### config.mk
export PLATFORM = asap7
export DESIGN_NAME = pwm_ramp_controller
export DESIGN_NICKNAME = d
export VERILOG_FILES = /design/src/rtl/pwm_ramp_controller.sv
export SDC_FILE = /design/constraint.sdc
export NUM_CORES = 1
export LEC_CHECK = 0
export ABC_AREA = 1
export BUFFER_PORTS_ARGS = -buffer_cell BUFx2_ASAP7_75t_R
export CAP_MARGIN = 20
export CELL_PAD_IN_SITES_DETAIL_PLACEMENT = 0
export CELL_PAD_IN_SITES_GLOBAL_PLACEMENT = 1
export CORE_MARGIN = 1.2
export CORE_UTILIZATION = 51
export CORNER = TC
export CTS_CLUSTER_SIZE = 28
export DETAILED_ROUTE_END_ITERATION = 8
export PLACE_DENSITY_LB_ADDON = 0.1
export SETUP_SLACK_MARGIN = 20.0
export SLEW_MARGIN = 25
export SYNTH_ARGS = -nofsm -noshare
export SYNTH_HDL_FRONTEND = slang
export SYNTH_SLANG_ARGS = --single-unit
### constraint.sdc
# times in ps, capacitances in fF
create_clock -name clk -period 1200 [get_ports clk]
set_clock_uncertainty 10 [all_clocks]
set_input_delay 0 -clock clk [delete_from_list [all_inputs] [get_ports clk]]
set_output_delay 0 -clock clk [all_outputs]
set_load 2 [all_outputs]
### src/rtl/pwm_ramp_controller.sv
// rtl/pwm_ramp_controller.sv - duty-cycle ramp sequencer between the SPI duty register and the PWM
// Walks duty_out toward target_duty in step_size increments every step_period+1 clocks; bypass when disabled.
module pwm_ramp_controller #(
  parameter int PERIOD_W = 16
) (
  input  logic                clk,
  input  logic                rst_n,
  input  logic                enable,
  input  logic [7:0]          target_duty,
  input  logic [3:0]          step_size,
  input  logic [PERIOD_W-1:0] step_period,
  output logic [7:0]          duty_out,
  output logic                busy,
  output logic                done
);

  typedef enum logic [1:0] {
    ST_IDLE   = 2'd0,
    ST_RAMP   = 2'd1,
    ST_BYPASS = 2'd2
  } state_t;

  state_t              state;
  logic [PERIOD_W-1:0] counter;

  logic       step_up;
  logic [8:0] diff;
  logic [8:0] step_eff;
  logic [7:0] step_mag;
  logic [7:0] next_duty;

  // Step magnitude is clamped to the remaining distance, so no overshoot or wrap is possible.
  always_comb begin
    step_up   = 1'b0;
    diff      = 9'd0;
    step_eff  = 9'd0;
    step_mag  = 8'd0;
    next_duty = duty_out;
    step_up   = target_duty > duty_out;
    diff      = step_up ? ({1'b0, target_duty} - {1'b0, duty_out})
                        : ({1'b0, duty_out} - {1'b0, target_duty});
    step_eff  = {5'd0, (step_size == 4'd0) ? 4'd1 : step_size};
    step_mag  = (diff < step_eff) ? diff[7:0] : step_eff[7:0];
    next_duty = step_up ? (duty_out + step_mag) : (duty_out - step_mag);
  end

  always_ff @(posedge clk or negedge rst_n) begin
    if (!rst_n) begin
      state    <= ST_IDLE;
      counter  <= '0;
      duty_out <= 8'd0;
      busy     <= 1'b0;
      done     <= 1'b0;
    end else begin
      done <= 1'b0;
      if (!enable) begin
        state    <= ST_BYPASS;
        counter  <= '0;
        duty_out <= target_duty;
        busy     <= 1'b0;
      end else begin
        case (state)
          ST_BYPASS: begin
            state <= ST_IDLE;
            busy  <= 1'b0;
          end
          ST_IDLE: begin
            if (target_duty != duty_out) begin
              state   <= ST_RAMP;
              counter <= '0;
              busy    <= 1'b1;
            end
          end
          ST_RAMP: begin
            if (target_duty == duty_out) begin
              state <= ST_IDLE;
              busy  <= 1'b0;
              done  <= 1'b1;
            end else if (counter >= step_period) begin
              counter  <= '0;
              duty_out <= next_duty;
              if (next_duty == target_duty) begin
                state <= ST_IDLE;
                busy  <= 1'b0;
                done  <= 1'b1;
              end
            end else begin
              counter <= counter + {{(PERIOD_W-1){1'b0}}, 1'b1};
            end
          end
          default: begin
            state <= ST_IDLE;
            busy  <= 1'b0;
          end
        endcase
      end
    end
  end

endmodule

After elaboration in Yosys (flattened, before gate mapping)
Cells that the tools add are included.
Cells by class
  $add $sub $neg: 5
  magnitude comparators: 3
  equality and inequality tests: 12
  mux-type cells: 30
  reductions and logical operators: 5
Operators by type and width (count)
  $mux W16: 4
  $mux W8: 6
  $pmux W16 S2: 1
  $sub A8 B8 Y9: 2
  $add A16 B1 Y16 const B: 1
  $eq A8 B8 Y1: 2
  $ge A16 B16 Y1: 1
  $mux W1: 10
  $mux W2: 5
  $lt A9 B4 Y1: 1
  $mux W9: 1
  $reduce_and A3 Y1: 3
  $add A8 B8 Y8: 1
  $gt A8 B8 Y1: 1
  $ne A4 B4 Y1 const B: 2
  $ne A8 B8 Y1: 1
  $sub A8 B8 Y8: 1
  $ne A3 B3 Y1 const B: 2
  $logic_not A4 Y1: 1
  $mux W4: 1
  $ne A2 B1 Y1 const B: 2
  $pmux W2 S2: 1
  $ne A3 B1 Y1 const B: 1
  $eq A2 B1 Y1 const B: 1
  other kinds (3): 3
Word-level totals
  register bits: 28
  input bits: 31
  word-level logic and storage cells: 60

Logic depth before layout (Yosys ltp)
Gate-level depths: netlist of the first run.
  depth after elaboration: 12
  mapped depth: 31
  mapped depth without buffers: 29

Least setup slack after synthesis of the first run
Ideal clock, no wire load.
  path kind: flip-flop to flip-flop
  start point: register duty_out[1]
  end point: register done
  arrival: 724.2 ps
  slack: 440.9 ps
  cell stages (with the launch flop): 26
  clock period less this slack: 759.1 ps
  cell sequence: DFFASRHQNx1 -> XOR2x2 -> NAND3x1 -> NOR2x2 -> NAND2x2 -> OAI21x1 -> BUFx6f -> NAND2x1 -> AOI21x1 -> OAI21x1 -> NOR3x1 -> NAND3x1 -> NAND2x1 -> NAND2x1 -> XOR2x2 -> FAx1 -> FAx1 -> XOR2x2 -> AND3x1 -> AND2x2 -> INVx1 -> AOI21x1 -> OAI21x1 -> AOI21x1 -> NAND2x1 -> AOI21x1
On the way
  cells in the longest elaborated chain, start to end: 12
RTL lines
  from (decl): line 12  | output logic [7:0] duty_out,
  from (signal assigned): line 59  | duty_out <= target_duty;
  from (signal assigned): line 81  | duty_out <= next_duty;
  $sub A8 B8 Y9, or another cell as far along: line 41  | : ({1'b0, duty_out} - {1'b0, target_duty});
  $mux W9: line 40  | diff = step_up ? ({1'b0, target_duty} - {1'b0, duty_out})
  $lt A9 B4 Y1: line 43  | step_mag = (diff < step_eff) ? diff[7:0] : step_eff[7:0];
  $mux W8: line 43
  $sub A8 B8 Y8 / $add A8 B8 Y8 (equally long branches): line 44  | next_duty = step_up ? (duty_out + step_mag) : (duty_out - step_mag);
  $mux W8: line 44
  $eq A8 B8 Y1: line 82  | if (next_duty == target_duty) begin
  $mux W1: line 82
  $mux W1: line 79  | end else if (counter >= step_period) begin
  $mux W1 (*): line 75  | if (target_duty == duty_out) begin
  $mux W1 (*): line 62  | case (state)
  $mux W1 (*): line 56  | if (!enable) begin
  to (signal assigned): line 55  | done <= 1'b0;
  to (signal assigned): line 78  | done <= 1'b1;
  to (signal assigned): line 85  | done <= 1'b1;
  to (decl): line 14  | output logic done
Every way passes the cells marked *; elsewhere a longest branch is shown, timed or not.
A chain may end at the register's enable or synchronous reset.

Final worst setup path of the first run
  start point: register duty_out[3]
  end point: register state[0]
On the way
  cells in the longest elaborated chain, start to end: 9
RTL lines
  $sub A8 B8 Y9, or another cell as far along: line 41
  $mux W9: line 40
  $lt A9 B4 Y1: line 43
  $mux W8: line 43
  $sub A8 B8 Y8 / $add A8 B8 Y8 (equally long branches): line 44
  $mux W8: line 44
  $eq A8 B8 Y1: line 82
  $ne A4 B4 Y1 (no source line)
  $reduce_and A3 Y1 (no source line)
  to (signal assigned): line 49  | state <= ST_IDLE;
  to (signal assigned): line 83  | state <= ST_IDLE;
  to (signal assigned): line 92  | state <= ST_IDLE;
  to (decl): line 23  | state_t state;
Parallel ways exist; a longest one is shown, timed or not.

==> impl_metrics.ini, run 1 <==
[outcome]
status = finished clean

[detailed_routing]
wl_um = 1150
viasPerCell = 6.51
wire_per_inst_um = 1.71
drtAntennaViolNets = 0
dr.pass1.iters = 6
vias = 4385
drtIter0Drc = 54
drcViolationCount = 0

[die]
fp.dieH_um = 13.2
core.rowCount = 39
die-area_um2 = 173
pin_count = 41
core_um2 = 113
start_util_pct = 52.4
die_w_um = 13.2

[synthesis]
netlist_area_um2 = 59.0
synth_top_flop_cell = DFFASRHQNx1
syn_avg_cell_area_um2 = 0.114
ys.warnings.count = 1
synth_cell_types = 37
async_flop_share_pct = 100
synth-seq-cells = 27
yosysTopAreaCell = DFFASRHQNx1
ys_seq_area_share_pct = 17.4
synth_top_cells_by_area = DFFASRHQNx1 (17%), OAI21x1 (11%), AOI21x1 (9.7%)
synth.most_common_cell = INVx1
synthTopCellsByCount = INVx1 (91), NAND2x1 (63), OAI21x1 (55)
synth_cells = 519
synth_top_area_share_pct = 17.4

[global_route]
grt_usage_pct = 8.30
grt_max_degree = 28
m3_usage_pct = 18.3
top_usage_layer = M2
grt_pass1_wl_um = 1940
grt_pass1_vias = 4202
grt_overflow_total = 0
gr-usage-m2_pct = 18.6
use_m4_pct = 1.24

[clock_tree]
postCtsSetupBuffers = 0
htreeDepth = 1
clk_pin_slew_ps = 31
numCtsBuffers = 3
cts_sinks = 27
ctsHoldBuffers = 24
clock_latency_ps = 57
cts_tree = done
cts_root_buf = BUFx4
cts.path.max_buffers = 2
postCtsResizedCells = 0

[timing]
relSlewSlack_pct = 46.0
fmax_mhz = 1100
period_share_pct = 76.1
worstMarginPinSlew_ps = 173
hold_viol = 0
fin_crit_ps = 913
final_max_slew_viol_count = 0
setup_tns_ps = 0
rsz0062_at_grt = false
setup_viol = 0
layout_setup_ws_ps = 287

[placed_design]
hpwlAfterDp_um = 955
place_inst = 646
post-place-ws_ps = 294
portBuffers = 40
gp_congestion = 0.576

[worst_hold_path]
min_path_type = input pin to register

[power]
ir_worst_vdd_mv = 0.671
total_power_mw = 0.127
p_per_area_nw_per_um2 = 1940
power.leakage_nw = 44.4

[final_layout]
utilization_pct = 58.3
fill_cells = 685
syn_to_final_growth_pct = 11.3
fin_nets = 632
diodes = 0
drive_above_1_share_pct = 25.5
fin_cells = 674

[critical_path]
end_kind = register
arrival_ps = 947
crit_type = register to register
cp_max_fo = 15
crit_required_ps = 1234
critPathLaunchType = register

[flow_run]
drv_cap = 0
-- cells by family (layout without fill, tap and decap cells) --
kind of cell | after synthesis | count (layout) | share of synthesized area [%]
AND/OR/NAND/NOR | 184 | 184 | 31.2
AO/OA/AOI/OAI | 160 | 160 | 31.0
buffers and inverters | 111 | 162 | 10.4
XOR/XNOR | 29 | 29 | 7.91
flip-flops | 27 | 27 | 17.4
adder cells (fa/ha/maj) | 7 | 7 | 2.05
other | 1 | 27 | 0.0741
-- final timing paths --
kind                                              start                 endpoint  slack, ps  cells past startpoint
worst max-delay path            duty_out[3]$_DFFE_PN0P_     state[0]$_DFFE_PN0P_        287                     26
worst min-delay path                     target_duty[3]  duty_out[3]$_DFFE_PN0P_          2                      4
worst max register to register  duty_out[3]$_DFFE_PN0P_     state[0]$_DFFE_PN0P_        287                     26
worst min register to register   counter[1]$_DFFE_PN0P_   counter[1]$_DFFE_PN0P_         73                      2
max in group asynchronous                         rst_n   counter[1]$_DFFE_PN0P_       1138                      5
min in group asynchronous                         rst_n  counter[14]$_DFFE_PN0P_         11                      5
-- routing by layer --
metal,share of wire [%],up-vias,wire [um]
M1,-,1803,-
M6,0,0,0
M5,2.2,0,25
M3,52,159,603
M7,0,-,0
M4,5.6,24,65
M2,40,2399,458
-- cells in the final DEF, fill, tap and decap left out, types with 2 or more instances in the layout --
| master | n |
|---|---|
| AND2x2 | 22 |
| AND3x1 | 8 |
| AO21x1 | 20 |
| AO221x1 | 3 |
| AO22x1 | 5 |
| AO32x1 | 9 |
| AOI21x1 | 49 |
| AOI22x1 | 3 |
| BUFx2 | 65 |
| BUFx4 | 3 |
| BUFx6f | 2 |
| DFFASRHQNx1 | 27 |
| FAx1 | 4 |
| INVx1 | 91 |
| MAJx2 | 3 |
| NAND2x1 | 63 |
| NAND2x2 | 4 |
| NAND3x1 | 16 |
| NOR2x1 | 49 |
| NOR2x2 | 8 |
| NOR3x1 | 5 |
| OA21x2 | 13 |
| OAI21x1 | 55 |
| OR2x2 | 2 |
| OR3x1 | 3 |
| OR4x1 | 2 |
| TIEHIx1 | 27 |
| XNOR2x2 | 6 |
| XOR2x2 | 22 |
-- worst max-delay path, cell delays in order (launching register included) --
cell and delay, ps:
DFFASRHQNx1 106, XOR2x2 62, NAND2x2 28, NOR2x2 23
NAND2x2 23, OAI21x1 62, NAND2x1 48, NAND3x1 27
AOI21x1 25, NOR2x1 20, NAND2x2 23, OAI21x1 15
NAND2x1 25, NAND2x1 14, XOR2x2 37, FAx1 34
FAx1 79, INVx1 55, AND2x2 40, OAI21x1 16
AOI21x1 16, AOI21x1 26, NOR3x1 19, OAI21x1 15
BUFx2 20, OAI21x1 10, NAND2x1 11
-- metrics by stage --
stage | instance area (um2) | hold slack (ps)
after floorplan | 60.1 | -31.2
after global placement | 63.2 | 15.6
after detailed placement | 63.5 | 16.5
after CTS | 65.7 | 0.865
after global routing | 65.7 | 2.19
final | 65.7 | 1.78
-- area by class of cell --
class | instances | area, um2 | area share (%)
Clock buffer | 4 | 0.379 | 0.577
Inverter | 92 | 4.07 | 6.20
Multi-Input combinational cell | 380 | 42.6 | 64.8
Sequential cell | 27 | 10.2 | 15.6
Tap cell | 78 | 2.27 | 3.46
Tie cell | 27 | 1.18 | 1.80
Timing Repair Buffer | 66 | 4.96 | 7.55
-- power breakdown --
| group | leakage [nW] | total [mW] | switching (mW) | internal [mW] |
|---|---|---|---|---|
| sequential | 4.13 | 0.0197 | 0.00211 | 0.0176 |
| clock | 0.426 | 0.0140 | 0.00861 | 0.00541 |
| combinational | 39.8 | 0.0934 | 0.0583 | 0.0351 |
| total | 44.4 | 0.127 | 0.0690 | 0.0581 |
-- state kept, by name, summed over array words and instances, names as in the netlist --
name / cells
state: 2
done: 1
counter: 16
duty_out: 8
Note: power is estimated with default switching activity, not from simulation.
==> run 2, diff against run 1 <==
--- a/config.mk
+++ b/config.mk
@@ -11,7 +11,7 @@
 export CELL_PAD_IN_SITES_DETAIL_PLACEMENT = 0
 export CELL_PAD_IN_SITES_GLOBAL_PLACEMENT = 1
 export CORE_MARGIN = 1.2
-export CORE_UTILIZATION = 51
+export CORE_UTILIZATION = 43
 export CORNER = TC
 export CTS_CLUSTER_SIZE = 28
 export DETAILED_ROUTE_END_ITERATION = 8
==> constraint.sdc (replaced) <==
# times in ps, capacitances in fF
create_clock -name clk -period 800 [get_ports clk]
set_clock_uncertainty 10 [all_clocks]
set_input_delay 0 -clock clk [delete_from_list [all_inputs] [get_ports clk]]
set_output_delay 0 -clock clk [all_outputs]
set_load 2 [all_outputs]
==> impl_metrics.ini, run 2 (same netlist as run 1, synthesis figures left out) <==
[outcome]
status = finished clean

[timing]
worstMarginPinSlew_ps = 132
rsz0062_at_grt = false
setup_tns_ps = 0
final_max_slew_viol_count = 0
period_share_pct = 93.6
hold_viol = 0
fmax_mhz = 1330
fin_crit_ps = 749
whs_ps = 1.68
setup_viol = 0
relSlewSlack_pct = 58.7

[worst_hold_path]
min_path_type = input pin to register

[final_layout]
drive_above_1_share_pct = 29.1
syn_to_final_growth_pct = 16.1
largest_register = counter
fin_nets = 657
diodes = 0
final_cell_mix = INVx1 (91), BUFx2 (65), NAND2x1 (61), OAI21x1 (55)
reg.largest.list = counter x16, duty_out x8, state x2
final_common_cell = INVx1
largest_reg_flops = 16

[die]
core_um2 = 132
fp.dieH_um = 14.1
die_w_um = 14.1
die-area_um2 = 199
start_util_pct = 44.6
pin_count = 41
core.rowCount = 42

[global_route]
grt_max_degree = 28
grt_pass1_wl_um = 1960
grt_pass1_vias = 4261
grt_usage_pct = 7.51
grt_overflow_total = 0

[power]
p_per_area_nw_per_um2 = 2970
power.leakage_nw = 47.6
ir_worst_vdd_mv = 1.00
total_power_mw = 0.204

[critical_path]
critPathLaunchType = register
slowest_delay_ps = 72
crit_type = register to register
critPathSlowestCell = DFFASRHQNx1
arrival_ps = 781
cpMostUsedCell = AOI21x1
end_kind = register
cp_max_fo = 15
crit_required_ps = 832

[clock_tree]
numCtsBuffers = 3
htreeDepth = 1
cts_tree = done
clock_latency_ps = 57
cts_root_buf = BUFx4
cts_sinks = 27
cts.path.max_buffers = 2
clk_pin_slew_ps = 31

[detailed_routing]
dr.pass1.iters = 4
drcViolationCount = 0
vias = 4421
wire_per_inst_um = 1.68
drtAntennaViolNets = 0
viasPerCell = 6.27
wl_um = 1190
drtIter0Drc = 41

[placed_design]
portBuffers = 40
hpwlAfterDp_um = 1010
gp_congestion = 0.544

[flow_run]
drv_cap = 0
## run 2: timing repair
action,in CTS,in global routing
setup endpoints to repair,1,2
hold buffers,25,0
endpoints found under the hold margin,38,0
pin swaps,1,7
resized for setup,0,6
setup buffers,2,9
## run 2: final cells by class
cell class,instances,area (um2)
Multi-Input combinational cell,380,43.0
Tap cell,84,2.45
Clock inverter,1,0.0875
Tie cell,27,1.18
Fill cell,762,63.8
Inverter,92,4.07
Sequential cell,27,10.2
Clock buffer,3,0.306
Timing Repair Buffer,91,7.19
## run 2: critical path: cells and delay by family (launching register included)
| family | cells | cell delay [ps] |
|---|---|---|
| buffers and inverters | 5 | 126 |
| XOR/XNOR | 3 | 100 |
| flip-flops | 1 | 72 |
| adder cells (fa/ha/maj) | 2 | 87 |
| AO/OA/AOI/OAI | 6 | 101 |
| AND/OR/NAND/NOR | 12 | 230 |
## run 2: power by group
part           switching (mW)  internal [mW]  leakage [nW]
Combinational          0.0932         0.0615          43.0
Clock                  0.0136        0.00751         0.460
Sequential            0.00133         0.0264          4.13
Total                   0.108         0.0954          47.6
## run 2: worst paths after layout
check / startpoint / to / slack, ps / cells past startpoint
max: duty_out[1]$_DFFE_PN0P_ / done$_DFF_PN0_ / 51 / 28
min: target_duty[7] / done$_DFF_PN0_ / 2 / 6
max reg2reg: duty_out[1]$_DFFE_PN0P_ / done$_DFF_PN0_ / 51 / 28
min reg2reg: counter[8]$_DFFE_PN0P_ / counter[8]$_DFFE_PN0P_ / 73 / 2
max in group asynchronous: rst_n / counter[9]$_DFFE_PN0P_ / 737 / 5
min in group asynchronous: rst_n / duty_out[0]$_DFFE_PN0P_ / 8 / 5
## run 2: stage by stage
step           instance area [um2]  worst slack [ps]  util, %  cells
6_report                      68.5              50.9     51.8    705
4_1_cts                       67.2              20.5     50.8    696
3_3_place_gp                  64.8              24.3     49.0    665
3_5_place_dp                  64.8              15.6     49.0    665
5_1_grt                       68.5              19.1     51.8    705
2_1_floorplan                 60.1              40.9        -    545
## run 2: metal layers
metal / GRT usage (%) / wire [um]
M7: 0 / 0
M6: 0 / 0
M5: 1.62 / 31
M4: 1.09 / 66
M3: 16.9 / 626
M2: 16.5 / 461
==> run 3, diff against run 2 <==
--- a/config.mk
+++ b/config.mk
@@ -11,8 +11,9 @@
 export CELL_PAD_IN_SITES_DETAIL_PLACEMENT = 0
 export CELL_PAD_IN_SITES_GLOBAL_PLACEMENT = 1
 export CORE_MARGIN = 1.2
-export CORE_UTILIZATION = 43
+export CORE_UTILIZATION = 48
 export CORNER = TC
+export CTS_BUF_LIST = BUFx2_ASAP7_75t_R BUFx4_ASAP7_75t_R BUFx8_ASAP7_75t_R
 export CTS_CLUSTER_SIZE = 28
 export DETAILED_ROUTE_END_ITERATION = 8
 export PLACE_DENSITY_LB_ADDON = 0.1
==> constraint.sdc (replaced) <==
# times in ps, capacitances in fF
create_clock -name clk -period 760 [get_ports clk]
set_clock_uncertainty 10 [all_clocks]
set_input_delay 0 -clock clk [delete_from_list [all_inputs] [get_ports clk]]
set_output_delay 0 -clock clk [all_outputs]
set_load 2 [all_outputs]
==> impl_metrics.ini, run 3 (same netlist as run 1, synthesis figures left out) <==
[outcome]
status = finished clean

[worst_hold_path]
min_path_type = input pin to register
holdPathEnd = done$_DFF_PN0_
min_from = target_duty[7]
holdPathStages = 6

[critical_path]
crit_required_ps = 793
arrival_ps = 766
reg2reg_depth = 27
r2r_start = duty_out[4]$_DFFE_PN0P_
r2r_slack_ps = 28
crit_type = register to register
slowest_delay_ps = 76
reg2reg_to = done$_DFF_PN0_
end_kind = register
cp_max_fo = 6
critPathTopFamily = simple AND/OR/NAND/NOR gates
critPathSlowestCell = DFFASRHQNx1
cp.buffers_inverters = 5
crit_start = duty_out[4]$_DFFE_PN0P_
critPathLaunchType = register

[timing]
worstMarginPinSlew_ps = 127
rsz0062_at_grt = true
fmax_mhz = 1370
period_share_pct = 96.4
setup_tns_ps = 0
setup_viol = 0
final_max_slew_viol_count = 0
fin_crit_ps = 732
hold_viol = 0
relSlewSlack_pct = 60.3

[clock_tree]
cts_tree = done
clk_pin_slew_ps = 34
clock_latency_ps = 59
htreeDepth = 1
numCtsBuffers = 3
cts.path.max_buffers = 2
cts_root_buf = BUFx4
cts_sinks = 27

[final_layout]
final_cell_mix = INVx1 (88), BUFx2 (64), BUFx3 (63), NAND2x1 (55), OAI21x1 (55)
fill_cells = 708
fin_nets = 701
final_common_cell = INVx1
fin_cells = 745
largest_reg_flops = 16
diodes = 0
drive_above_1_share_pct = 36.2
reg.largest.list = counter x16, duty_out x8, state x2
syn_to_final_growth_pct = 24.5
largest_register = counter

[power]
p_seq_share_pct = 12.2
clockPowerShare_pct = 9.8
p_sw_mw = 0.122
power.leakage_nw = 54.1
p_per_area_nw_per_um2 = 3240
switching_share_pct = 51.2
combPwrFrac_pct = 78.0
total_power_mw = 0.238
intPower_mw = 0.116
ir_worst_vdd_mv = 1.20

[detailed_routing]
vias = 4705
viasPerCell = 6.32
drtIter0Drc = 58
drtAntennaViolNets = 0
dr.pass1.iters = 3
drcViolationCount = 0
wire_per_inst_um = 1.67
wl_um = 1240

[global_route]
grt_pass1_wl_um = 2020
grt_pass1_vias = 4532
grt_usage_pct = 8.35
grt_overflow_total = 0
grt_max_degree = 28

[placed_design]
portBuffers = 40
place_inst = 674
hpwlAfterDp_um = 1020
gp_congestion = 0.561

[die]
core_um2 = 119
pin_count = 41
fp.dieH_um = 13.5
core.rowCount = 40
die-area_um2 = 182
die_w_um = 13.5
start_util_pct = 49.6

[flow_run]
drv_cap = 0
==> run 3: cell count changes in the layout (fill, tap and decap cells not counted), moves of 3 or more <==
cell	change
NAND2x1	-6
NOR2x1	-6
BUFx3	+39
INVx1	-3
INVx2	+3
NAND2x2	+6
NOR2x2	+6
BUFx6f	+7
==> run 3: area by class of cell <==
cell class	instances	area [um2]	area share (%)
clock buffer	3	0.306	0.417
clock inverter	1	0.0875	0.119
inverter	92	4.11	5.60
multi-input combinational	380	43.8	59.7
sequential	27	10.2	13.9
tap	80	2.33	3.18
tie	27	1.18	1.61
timing repair buffer	135	11.3	15.4
==> run 3: worst max path at each step <==
stage                      to  cells past startpoint  slack (ps)
2_1_floorplan  done$_DFF_PN0_                     25          10
3_3_place_gp   done$_DFF_PN0_                     27           6
3_5_place_dp   done$_DFF_PN0_                     27          -4
4_1_cts        done$_DFF_PN0_                     28          23
5_1_grt        done$_DFF_PN0_                     27           1
6_report       done$_DFF_PN0_                     27          28
==> run 3: worst min-delay path, cell delays in order <==
cell,delay (ps)
BUFx2,15
BUFx2,25
NAND3x1,19
AOI21x1,10
NAND2x1,10
AOI21x1,9
==> run 3: power groups by stage <==
stage / sequential, mW / combinational (mW) / clock [mW]
finish: 0.0290 / 0.186 / 0.0233
global route: 0.0291 / 0.194 / 0.0247
CTS: 0.0290 / 0.164 / 0.0234
detailed placement: 0.0302 / 0.157 / 0
global placement: 0.0301 / 0.156 / 0
floorplan: 0.0300 / 0.135 / 0
==> run 3: timing repair <==
| item | CTS | global route |
|---|---|---|
| gates resized for setup | 0 | 20 |
| endpoints found under the hold margin | 38 | 0 |
| hold buffers | 24 | 0 |
| pin swaps | 10 | 42 |
| endpoints found under the setup margin | 2 | 2 |
| setup buffers | 12 | 31 |
==> run 3: per-stage QoR <==
stage | hold WS [ps] | area (um2) | util (%) | worst slack (ps)
after floorplan | -31.2 | 60.4 | - | 9.55
after global placement | 15.2 | 66.3 | 55.7 | 5.87
after detailed placement | 16.4 | 66.3 | 55.7 | -3.61
after CTS | 2.39 | 69.5 | 58.4 | 23.1
after global routing | 3.17 | 73.4 | 61.7 | 1.43
final | 2.64 | 73.4 | 61.7 | 27.7
==> run 3: per-layer routing <==
layer | GRT usage [%] | share of wire, % | routed length (um) | vias to the layer above
M1 | - | - | - | 1938
M2 | 18.3 | 39 | 482 | 2593
M3 | 19.1 | 54 | 674 | 149
M4 | 1.18 | 5.1 | 63 | 23
M5 | 1.49 | 1.8 | 23 | 2
M6 | 0 | 0 | 0 | 0
M7 | 0 | 0 | 0 | -
